<file path="src/rtl/wb_mem_arbiter.sv">
// Two-master Wishbone classic arbiter in front of one single-port memory.
// Round-robin grant on ties, grant held for the whole master cycle (cyc high),
// handoff to a waiting master without a dead cycle. The slave bus is a
// combinational mux selected by the registered grant state.
// Optional watchdog: define ARB_TIMEOUT_EN to abort a granted access whose
// strobe goes unacknowledged for TIMEOUT_CYCLES cycles (m*_err_o pulse).
module wb_mem_arbiter #(
    parameter int DATA_WIDTH     = 32,
    parameter int ADDR_WIDTH     = 8,
    parameter int TIMEOUT_CYCLES = 16
) (
    input  logic                  clk,
    input  logic                  rst,
    input  logic [ADDR_WIDTH-1:0] m0_adr_i,
    input  logic [DATA_WIDTH-1:0] m0_dat_i,
    input  logic                  m0_we_i,
    input  logic                  m0_stb_i,
    input  logic                  m0_cyc_i,
    output logic [DATA_WIDTH-1:0] m0_dat_o,
    output logic                  m0_ack_o,
    output logic                  m0_err_o,
    input  logic [ADDR_WIDTH-1:0] m1_adr_i,
    input  logic [DATA_WIDTH-1:0] m1_dat_i,
    input  logic                  m1_we_i,
    input  logic                  m1_stb_i,
    input  logic                  m1_cyc_i,
    output logic [DATA_WIDTH-1:0] m1_dat_o,
    output logic                  m1_ack_o,
    output logic                  m1_err_o,
    output logic [ADDR_WIDTH-1:0] s_adr_o,
    output logic [DATA_WIDTH-1:0] s_dat_o,
    output logic                  s_we_o,
    output logic                  s_stb_o,
    output logic                  s_cyc_o,
    input  logic [DATA_WIDTH-1:0] s_dat_i,
    input  logic                  s_ack_i,
    output logic [1:0]            gnt_o
);

    typedef enum logic [1:0] {
        IDLE = 2'd0,
        GNT0 = 2'd1,
        GNT1 = 2'd2
    } state_t;

    state_t     state;
    state_t     nxt;
    logic       last_gnt;
    logic [1:0] gnt_q;
    logic       sel0;
    logic       sel1;
    logic       timeout;

    // Next grant: ties go to the master not served last; a releasing master
    // hands straight over to a waiting one; a watchdog abort returns to IDLE.
    function automatic state_t arb_next(input state_t cur, input logic c0,
                                        input logic c1, input logic last,
                                        input logic tmo);
        state_t n;
        n = cur;
        case (cur)
            IDLE: begin
                if (c0 && (!c1 || last)) n = GNT0;
                else if (c1)             n = GNT1;
            end
            GNT0: begin
                if (tmo)      n = IDLE;
                else if (!c0) n = c1 ? GNT1 : IDLE;
            end
            GNT1: begin
                if (tmo)      n = IDLE;
                else if (!c1) n = c0 ? GNT0 : IDLE;
            end
            default: n = IDLE;
        endcase
        return n;
    endfunction

    // One-hot {m1,m0} grant encoding of a state.
    function automatic logic [1:0] gnt_of(input state_t s);
        return {s == GNT1, s == GNT0};
    endfunction

    assign nxt  = arb_next(state, m0_cyc_i, m1_cyc_i, last_gnt, timeout);
    assign sel0 = (state == GNT0);
    assign sel1 = (state == GNT1);

    // Grant FSM: state, registered grant output and last-served master.
    always_ff @(posedge clk) begin
        if (rst) begin
            state    <= IDLE;
            gnt_q    <= 2'b00;
            last_gnt <= 1'b1;
        end else begin
            state <= nxt;
            gnt_q <= gnt_of(nxt);
            if (sel0 && nxt != GNT0)
                last_gnt <= 1'b0;
            else if (sel1 && nxt != GNT1)
                last_gnt <= 1'b1;
        end
    end

`ifdef ARB_TIMEOUT_EN
    localparam int CNT_W = $clog2(TIMEOUT_CYCLES) + 1;

    logic [CNT_W-1:0] tmo_cnt;

    assign timeout = (state != IDLE) && (tmo_cnt == CNT_W'(TIMEOUT_CYCLES));

    // Watchdog: counts unacknowledged strobe cycles of the current grant.
    always_ff @(posedge clk) begin
        if (rst || state == IDLE || nxt != state || s_ack_i)
            tmo_cnt <= '0;
        else if (s_stb_o)
            tmo_cnt <= tmo_cnt + CNT_W'(1);
    end

    assign m0_err_o = sel0 & timeout;
    assign m1_err_o = sel1 & timeout;
`else
    // Watchdog compiled out: the limit can never be reached.
    assign timeout  = (TIMEOUT_CYCLES < 0);
    assign m0_err_o = 1'b0;
    assign m1_err_o = 1'b0;
`endif

    // Slave side follows the granted master; nothing is driven while idle
    // or in the cycle a watchdog abort is signalled.
    assign s_adr_o = sel1 ? m1_adr_i : (sel0 ? m0_adr_i : '0);
    assign s_dat_o = sel1 ? m1_dat_i : (sel0 ? m0_dat_i : '0);
    assign s_we_o  = (sel0 & m0_we_i) | (sel1 & m1_we_i);
    assign s_cyc_o = ((sel0 & m0_cyc_i) | (sel1 & m1_cyc_i)) & ~timeout;
    assign s_stb_o = ((sel0 & m0_cyc_i & m0_stb_i) |
                      (sel1 & m1_cyc_i & m1_stb_i)) & ~timeout;

    // Only the granted master sees the slave response.
    assign m0_ack_o = sel0 & s_ack_i & ~timeout;
    assign m1_ack_o = sel1 & s_ack_i & ~timeout;
    assign m0_dat_o = sel0 ? s_dat_i : '0;
    assign m1_dat_o = sel1 ? s_dat_i : '0;

    assign gnt_o = gnt_q;

endmodule

</file>
<file path="config.mk">
export PLATFORM = ihp-sg13g2
export DESIGN_NAME = wb_mem_arbiter
export DESIGN_NICKNAME = d
export VERILOG_FILES = /design/src/rtl/wb_mem_arbiter.sv
export SDC_FILE = /design/constraint.sdc
export NUM_CORES = 1
export LEC_CHECK = 0
export ABC_CLOCK_PERIOD_IN_PS = 1630
export BUFFER_PORTS_ARGS = -buffer_cell sg13g2_buf_2
export CORE_AREA = 25 25 106 109
export CTS_BUF_LIST = sg13g2_buf_16
export DETAILED_ROUTE_END_ITERATION = 12
export DIE_AREA = 0 0 131 134
export GPL_ROUTABILITY_DRIVEN = 0
export GPL_TIMING_DRIVEN = 0
export PLACE_DENSITY = 0.87
export SKIP_CTS_REPAIR_TIMING = 1
export SYNTH_ARGS = -nofsm -noshare
export SYNTH_HDL_FRONTEND = slang
export SYNTH_SLANG_ARGS = --single-unit
</file>
<file path="constraint.sdc">
create_clock -name clk -period 1.63 [get_ports clk]
set_input_delay 0.4075 -clock clk [delete_from_list [all_inputs] [get_ports clk]]
set_output_delay 0.4075 -clock clk [all_outputs]
set_load 0.1 [all_outputs]
</file>
==> metrics.csv, run 1 <==
stage,metric,value,unit
cells_and_area,drive_gt1_share,60.2,%
synthesis,ys_seq_elements,3,
die,die_y,134,um
timing,drv_fanout,0,
die,taps,0,
clock_network,clk-insertion-delay-late,0.12,ns
pwr,total_power,1.43,mW
timing,fin_crit_sh,99.5,%
timing,setup_viol,0,
synthesis,synth_area_leaders,"and2_1 31%, a22oi_1 23%, inv_1 12%",
timing,fin_skew,0.000320,ns
critical_path,cp_max_fo,8,
critical_path,r2r-end,last_gnt$_SDFFE_PP1P_,
synthesis,yosys.area.top_type,and2_1,
die,die-area,17600,um2
clock_network,clkSlewWorstSetupHoldPaths,0.02,ns
global_route,grt_max_degree,9,
routing,drt-wirelength-per-cell,36.4,um
timing,fmax,617,MHz
critical_path,critPathKind,flop to primary output,
timing,max_slew_margin,90.7,%
clock_network,clock_sinks,3,
clock_network,clockBufferDepth,2,
cells_and_area,num-nets-final,574,
critical_path,r2r_cells,7,
global_route,grt_antenna_before_repair,0,
hold_path,hold_path.class,flop to flop,
routing,via_per_inst,5.42,
pwr,leakagePower,151,nW
timing,fin_crit,1.62,ns
die,start_util,30.5,%
synthesis,synth_most_common_cell,and2_1,
cells_and_area,synthToLayoutAreaGrowth,184,%
critical_path,r2r_slack,0.83,ns
critical_path,cp-start-kind,flop,
critical_path,cp.arrival,1.21,ns
synthesis,synth_area,1940,um2
routing,vias,2451,
synthesis,synthFlopType,dfrbpq_1,
global_route,grt_overflow,0,
synthesis,avgSynthCellArea,9.96,um2
timing,finalHoldViolCount,0,
synthesis,synth_top_area_share,30.9,%
synthesis,synth_seq_area_share,7.58,%
critical_path,startpoint,state[0]$_SDFF_PP0_,
placed_design,io_buffers,231,
routing,drc_errors,0,
clock_network,htreeDepth,1,
synthesis,synth_cell_type_count,19,
synthesis,ys_warn_count,1,
clock_network,cts_tree,done,
critical_path,cp-end-kind,primary output,
job,drv_cap,0,
routing,drtIter0Drc,176,
routing,routed_wl,16.4,mm
clock_network,cts_buffers,3,
critical_path,cp.required,1.22,ns
synthesis,synth_commonest_cells,"66 x and2_1, 44 x inv_1, 42 x a22oi_1, 9 x buf_8, 5 x buf_2",
cells_and_area,antenna-diode-count,0,
timing,worstMarginPinSlew,0.234,ns
synthesis,synth_cells,195,
placed_design,dpl_cell_area,4190,um2
global_route,track_usage,9.51,%
die,die_x,131,um
die,core_area,6360,um2
routing,drtAntennaViolNets,0,
die,core.rowCount,21,
pwr,max-vdd-ir-drop,6.71,mV
die,io_pins,234,
run_status,status,finished clean,
critical_path,rr_startpoint,state[0]$_SDFF_PP0_,
global_route,grt_pass1_vias,2120,
clock_network,root_buffer,buf_16,
critical_path,crit_end,m0_dat_o[15],
pwr,cellPowerDensity,260,nW/um2
timing,maxSlewViolCount,0,
global_route,grt_pass1_wl,17.7,mm
cells_and_area,stdcell_area,5510,um2
routing,first_pass_iters,4,
placed_design,hpwl,12.2,mm
==> layout make-up <==
| type | instances | area (um2) |
|---|---|---|
| Buffer | 19 | 308 |
| Clock buffer | 3 | 136 |
| Clock inverter | 1 | 5.44 |
| Fill cell | 206 | 849 |
| Inverter | 44 | 241 |
| Multi-Input combinational cell | 127 | 1230 |
| Sequential cell | 3 | 151 |
| Tie cell | 5 | 36.3 |
| Timing Repair Buffer | 250 | 3400 |
==> layout by cell type (no fill, tap or decap) <==
| cell | synthesis | final |
|---|---|---|
| nor2b_2 | 2 | 2 |
| tielo | 1 | 2 |
| o21ai_1 | 3 | 3 |
| inv_2 | 0 | 1 |
| buf_16 | 0 | 3 |
| a21o_1 | 1 | 1 |
| buf_8 | 9 | 80 |
| nor2b_1 | 1 | 1 |
| buf_4 | 2 | 22 |
| buf_1 | 3 | 5 |
| inv_1 | 44 | 44 |
| tiehi | 1 | 3 |
| buf_2 | 5 | 162 |
| nand2b_1 | 2 | 2 |
| a22oi_1 | 42 | 42 |
| a21oi_1 | 3 | 3 |
| dfrbpq_2 | 0 | 2 |
| or2_1 | 1 | 1 |
| dfrbpq_1 | 3 | 1 |
| nand2_1 | 4 | 4 |
| nand3_1 | 2 | 2 |
| and2_1 | 66 | 66 |
==> cell families (layout without fill, tap and decap cells) <==
family / after synthesis / count (layout) / share of synthesized area, %
AND/OR/NAND/NOR: 78 / 78 / 36.5
buffers and inverters: 63 / 317 / 28.2
AO/OA/AOI/OAI: 49 / 49 / 26.9
flip-flops: 3 / 3 / 7.58
other: 2 / 5 / 0.748
==> report_power, final <==
group	internal (mW)	total [mW]	switching [mW]
logic	0.356	1.01	0.654
clock network	0.268	0.320	0.0516
registers	0.102	0.105	0.00304
==> how the worst min path moves through the flow <==
stage / startpoint / to / depth (start not counted)
after CTS: last_gnt$_SDFFE_PP1P_ / last_gnt$_SDFFE_PP1P_ / 2
after global routing: last_gnt$_SDFFE_PP1P_ / last_gnt$_SDFFE_PP1P_ / 2
after floorplan: last_gnt$_SDFFE_PP1P_ / last_gnt$_SDFFE_PP1P_ / 2
after global placement: last_gnt$_SDFFE_PP1P_ / last_gnt$_SDFFE_PP1P_ / 2
after detailed placement: last_gnt$_SDFFE_PP1P_ / last_gnt$_SDFFE_PP1P_ / 2
final: last_gnt$_SDFFE_PP1P_ / last_gnt$_SDFFE_PP1P_ / 2
==> metrics by stage <==
stage | cells | hold slack [ns] | util, % | setup TNS (ns) | setup slack, ns
6_report | 452 | 0.352 | 86.7 | 0 | 0.00851
5_1_grt | 452 | 0.365 | 86.7 | -0.548 | -0.0512
4_1_cts | 450 | 0.352 | 68.0 | -37.69 | -0.535
2_1_floorplan | 198 | 0.313 | - | -0.0297 | -0.0297
3_5_place_dp | 446 | 0.349 | 65.8 | -24.40 | -0.403
3_3_place_gp | 429 | 0.337 | 63.9 | 0 | 0.255
==> layer usage <==
layer / up-vias / routed length, um / GRT usage (%)
Metal1: 1126 / - / -
Metal2: 1186 / 8180 / 22.8
Metal3: 139 / 7210 / 16.1
Metal4: 0 / 1050 / 0
Metal5: - / 0 / 0
==> critical path, stage by stage (launching register included) <==
cell and delay (ns):
dfrbpq_2 0.19, buf_8 0.07, buf_8 0.07, nor2b_2 0.12
buf_8 0.09, buf_8 0.09, buf_8 0.08, buf_2 0.12
and2_1 0.15, buf_8 0.12
==> flip-flops by register name, indices dropped and copies added, names as in the netlist <==
| register | cells |
|---|---|
| last_gnt | 1 |
| state | 2 |
Note: power is estimated with default switching activity, not from simulation.
==> run 2, diff against run 1 <==
- BUFFER_PORTS_ARGS: -buffer_cell sg13g2_buf_2 -> -buffer_cell sg13g2_buf_4
- CELL_PAD_IN_SITES_DETAIL_PLACEMENT: default -> 0
- CELL_PAD_IN_SITES_GLOBAL_PLACEMENT: default -> 2
- CORE_AREA: 25 25 106 109 -> 25 25 154 157
- DIE_AREA: 0 0 131 134 -> 0 0 179 182
- PLACE_DENSITY: 0.87 -> 0.88
==> run 2 against run 1 <==
Effect of this change: non-clock buffer count shrank 1; register-to-register slack is essentially flat; sequential power is essentially flat; largest cell class unchanged; design area grew 12%; first-iteration DRC count shrank 48%; critical endpoint is now m1_dat_o[8]; flip-flop and latch count is the same; critical path type unchanged; global-route usage shrank 3.8 points.
==> metrics.csv, run 2 (synthesized netlist as in run 1, its figures left out) <==
stage,metric,value,unit
run_status,status,finished clean,
critical_path,cpLargestDelayFamily,buffers and inverters,
job,drv_cap,0,
timing,setup_slack,0.0670,ns
cells_and_area,top_register,state,
clock_network,htreeDepth,1,
global_route,grt_pass1_vias,2163,
clock_network,clk-insertion-delay-late,0.12,ns
clock_network,clkSlewWorstSetupHoldPaths,0.02,ns
routing,vias,2125,
placed_design,io_buffers,231,
cells_and_area,register_area,151,um2
hold_path,hold_path.class,flop to flop,
cells_and_area,antenna-diode-count,0,
timing,fin_skew,0.000441,ns
global_route,grt_antenna_before_repair,0,
timing,fin_crit,1.56,ns
critical_path,cp-end-kind,primary output,
timing,fmax,640,MHz
die,core_area,16500,um2
die,die_y,182,um
cells_and_area,multi_input_area,1230,um2
timing,worstMarginPinSlew,0.123,ns
pwr,max-vdd-ir-drop,3.36,mV
critical_path,worstPathCellList,buf_8 -> buf_8 -> nor2b_2 -> buf_8 -> buf_8 -> buf_2 -> buf_2 -> and2_1 -> buf_4,
global_route,track_usage,5.71,%
clock_network,root_buffer,buf_16,
critical_path,cpMostUsedCell,buf_8,
critical_path,cp.required,1.22,ns
pwr,leakagePower,734,nW
timing,drv_fanout,0,
global_route,grt_max_degree,9,
routing,drc_errors,0,
cells_and_area,drive_gt1_share,60.8,%
critical_path,slowest_stage,dfrbpq_2,
clock_network,clock_sinks,3,
die,die-area,32600,um2
timing,setup_viol,0,
clock_network,cts_buffers,3,
timing,maxSlewViolCount,0,
critical_path,critPathKind,flop to primary output,
routing,drtIter0Drc,91,
critical_path,cp-start-kind,flop,
critical_path,cp_max_fo,8,
routing,via_per_inst,4.71,
global_route,grt_pass1_wl,19.5,mm
critical_path,slowest_delay,0.18,ns
die,io_pins,234,
placed_design,dp_worst_setup_slack,-0.411,ns
critical_path,worst-path-buf-inv,7,
cells_and_area,mostFrequentLayoutCell,buf_4,
cells_and_area,top_regs,"state x2, last_gnt x1",
routing,first_pass_iters,4,
timing,max_slew_margin,95.1,%
cells_and_area,nFillCells,1055,
cells_and_area,most-common-layout-cells,"189 x buf_4, 65 x and2_1, 60 x buf_8",
timing,finalHoldViolCount,0,
routing,drt-wirelength-per-cell,33.2,um
placed_design,hpwl,13.8,mm
cells_and_area,synthToLayoutAreaGrowth,219,%
routing,routed_wl,15.0,mm
pwr,cellPowerDensity,238,nW/um2
cells_and_area,num-nets-final,573,
cells_and_area,largest_register_ffs,2,
clock_network,cts_tree,done,
die,core.rowCount,34,
timing,hold_ws,0.347,ns
clock_network,clockBufferDepth,2,
die,taps,0,
critical_path,cp.arrival,1.16,ns
die,die_x,179,um
global_route,grt_overflow,0,
die,start_util,11.8,%
routing,drtAntennaViolNets,0,
timing,fin_crit_sh,95.9,%
## run 2: changes by cell type in the layout (fill, tap and decap cells not counted), sizes merged
cell / change
buf: -1
## run 2: worst paths after layout
path                               from                    end  slack (ns)  cells after the start
hold / removal    last_gnt$_SDFFE_PP1P_  last_gnt$_SDFFE_PP1P_        0.35                      2
setup reg to reg    state[0]$_SDFF_PP0_  last_gnt$_SDFFE_PP1P_        0.84                      7
setup / recovery    state[0]$_SDFF_PP0_            m1_dat_o[8]        0.07                      9
hold reg to reg   last_gnt$_SDFFE_PP1P_  last_gnt$_SDFFE_PP1P_        0.35                      2
## run 2: metal layers
layer / wire (um) / GRT usage (%) / up-vias / share of wire, %
Metal5: 0 / 0 / - / 0
Metal4: 66 / 0 / 0 / 0.44
Metal3: 7040 / 9.66 / 21 / 47
Metal2: 7850 / 13.5 / 974 / 52
Metal1: - / - / 1130 / -
## run 2: final cells by class
class	instances	area share, %
Inverter	44	3.92
Clock buffer	3	2.19
Sequential cell	3	2.43
Tie cell	5	0.585
Buffer	19	4.97
Clock inverter	1	0.0878
Timing Repair Buffer	249	65.9
Multi-Input combinational cell	127	19.9
## run 2: where the power goes
part | internal (mW) | switching [mW]
Clock | 0.268 | 0.0518
Sequential | 0.102 | 0.00313
Combinational | 0.420 | 0.632
Total | 0.791 | 0.686
## run 2: tightest hold or removal path, stage by stage, from the launching register on
cell and delay (ns):
dfrbpq_1 0.19, a22oi_1 0.07, nand2_1 0.05
## run 2: through the flow
stage | cells | instance area, um2 | power, mW | TNS, ns | util, %
after floorplan | 198 | 1970 | 0.697 | -0.0297 | -
after global placement | 429 | 5320 | 1.06 | 0 | 32.3
after detailed placement | 446 | 5450 | 1.07 | -17.88 | 33.1
after CTS | 450 | 5590 | 1.40 | -29.10 | 33.9
after global routing | 451 | 6200 | 1.53 | -0.00566 | 37.7
final | 451 | 6200 | 1.48 | 0 | 37.7
==> run 3, diff against run 2 <==
- ABC_AREA: default -> 1
- CORE_AREA: 25 25 154 157 -> 25 25 163 166
- DIE_AREA: 0 0 179 182 -> 0 0 188 191
- PLACE_DENSITY: 0.88 -> 0.84
==> run 3 against run 2 <==
Effect of this change: combinational power up 11%; synthesized cell count up 41%; register-to-register slack better by 0.07 ns; cell count up 17%; first-iteration DRC count down 30%.
==> metrics.csv, run 3 <==
stage,metric,value,unit
timing,rsz0062_at_grt,false,
hold_path,hold_path.class,flop to flop,
routing,via_per_inst,4.42,
pwr,leakagePower,839,nW
global_route,grt_max_degree,9,
timing,drv_fanout,0,
clock_network,clk-insertion-delay-late,0.12,ns
clock_network,clockBufferDepth,2,
cells_and_area,antenna-diode-count,0,
cells_and_area,synthToLayoutAreaGrowth,186,%
synthesis,ys_seq_elements,3,
critical_path,cp-end-kind,primary output,
timing,fin_crit,1.54,ns
critical_path,cp_max_fo,8,
critical_path,cpMostUsedCell,buf_4,
global_route,track_usage,5.48,%
routing,first_pass_iters,4,
job,drv_cap,0,
routing,drtAntennaViolNets,0,
cells_and_area,multi_input_area,1540,um2
critical_path,cpLargestDelayFamily,buffers and inverters,
synthesis,avgSynthCellArea,8.13,um2
die,core.rowCount,36,
routing,drtIter0Drc,64,
placed_design,io_buffers,231,
cells_and_area,drive_gt1_share,62.0,%
die,io_pins,234,
timing,fin_skew,0.00125,ns
synthesis,synth_cells,274,
timing,setup_viol,0,
global_route,grt_overflow,0,
cells_and_area,largest_register_ffs,2,
cells_and_area,register_area,151,um2
pwr,max-vdd-ir-drop,1.80,mV
synthesis,synth_most_common_cell,inv_1,
synthesis,yosys.area.top_type,nor2_1,
synthesis,synth_commonest_cells,"81 x inv_1, 69 x nor2_1, 49 x nand2_1, 43 x o21ai_1",
timing,maxSlewViolCount,0,
critical_path,cp.required,1.22,ns
synthesis,synth_area,2230,um2
clock_network,root_buffer,buf_16,
timing,tns,0,ns
timing,max_slew_margin,92.8,%
timing,worstMarginPinSlew,0.180,ns
synthesis,synth_seq_area_share,6.60,%
timing,hold_ws,0.290,ns
routing,drt-wirelength-per-cell,29.4,um
die,start_util,11.9,%
die,die-area,35900,um2
cells_and_area,top_register,state,
synthesis,synthFlopType,dfrbpq_1,
cells_and_area,nFillCells,1286,
clock_network,htreeDepth,1,
timing,finalHoldViolCount,0,
die,taps,0,
cells_and_area,mostFrequentLayoutCell,buf_4,
global_route,grt_pass1_wl,21.3,mm
critical_path,cp-start-kind,flop,
routing,vias,2328,
timing,fmax,648,MHz
clock_network,clkSlewWorstSetupHoldPaths,0.02,ns
pwr,total_power,1.60,mW
placed_design,dp.cells,523,
critical_path,worstPathCellList,inv_2 -> nand2_2 -> buf_8 -> buf_4 -> buf_4 -> buf_2 -> nor2_2 -> buf_4,
synthesis,synth_cell_type_count,17,
cells_and_area,stdcell_area,6380,um2
die,core_area,18700,um2
critical_path,slowest_stage,dfrbpq_2,
die,die_x,188,um
global_route,grt_antenna_before_repair,0,
critical_path,slowest_delay,0.19,ns
cells_and_area,fin_cells,527,
routing,routed_wl,15.5,mm
cells_and_area,num-nets-final,649,
synthesis,synth_top_area_share,22.5,%
synthesis,ys_warn_count,1,
synthesis,synth_area_leaders,"nor2_1 22%, inv_1 20%, o21ai_1 18%",
die,die_y,191,um
cells_and_area,top_regs,"state x2, last_gnt x1",
critical_path,worst-path-buf-inv,6,
critical_path,critPathKind,flop to primary output,
placed_design,dpl_cell_area,5970,um2
cells_and_area,most-common-layout-cells,"213 x buf_4, 82 x inv_1, 63 x nor2_2",
run_status,status,finished clean,
timing,fin_crit_sh,94.6,%
placed_design,hpwl,14.4,mm
routing,drc_errors,0,
global_route,grt_pass1_vias,2477,
clock_network,clock_sinks,3,
critical_path,cp.arrival,1.13,ns
clock_network,cts_buffers,3,
clock_network,cts_tree,done,
pwr,cellPowerDensity,251,nW/um2
[run 3: kinds of logic (layout without fill, tap and decap cells)]
family	Yosys count	count (layout)	synth area share, %
AND/OR/NAND/NOR	123	123	40.6
other	2	5	0.651
AO/OA/AOI/OAI	45	45	18.3
buffers and inverters	101	351	33.9
flip-flops	3	3	6.60
[run 3: power by group]
part	switching, mW	internal [mW]	total [mW]
combinational	0.771	0.404	1.17
sequential	0.00284	0.104	0.107
clock	0.0528	0.268	0.322
[run 3: worst paths after layout]
kind / cells after the start / to / start / slack, ns
max: 8 / m1_dat_o[5] / state[0]$_SDFF_PP0_ / 0.09
min: 2 / last_gnt$_SDFFE_PP1P_ / last_gnt$_SDFFE_PP1P_ / 0.29
min reg2reg: 2 / last_gnt$_SDFFE_PP1P_ / last_gnt$_SDFFE_PP1P_ / 0.29
max reg2reg: 5 / state[1]$_SDFF_PP0_ / state[0]$_SDFF_PP0_ / 0.91
[run 3: metal layers]
metal / global-route usage [%] / vias up / routed length (um)
Metal5: 0 / - / 0
Metal1: - / 1276 / -
Metal2: 14.1 / 1044 / 8830
Metal4: 0 / 0 / 18
Metal3: 8.50 / 8 / 6630
[run 3: through the flow]
step / utilization [%] / setup WS, ns
after detailed placement: 32.0 / -0.0848
final: 34.2 / 0.0879
after global placement: 31.4 / 0.286
after global routing: 34.2 / 0.0000994
after CTS: 32.7 / -0.217
after floorplan: - / -0.180
[run 3: worst register-to-register path: cells and delay by family, from the launching register on]
family	cells	stage delay, ns
flip-flops	1	0.19
buffers and inverters	2	0.16
AND/OR/NAND/NOR	2	0.16
AO/OA/AOI/OAI	1	0.09
[run 3: final cells by class]
cell class                      instances  area share (%)
Inverter                               83            7.19
Tie cell                                5           0.569
Timing Repair Buffer                  246            58.4
Clock buffer                            3            2.13
Clock inverter                          1          0.0853
Buffer                                 18            5.12
Multi-Input combinational cell        168            24.1
Sequential cell                         3            2.36
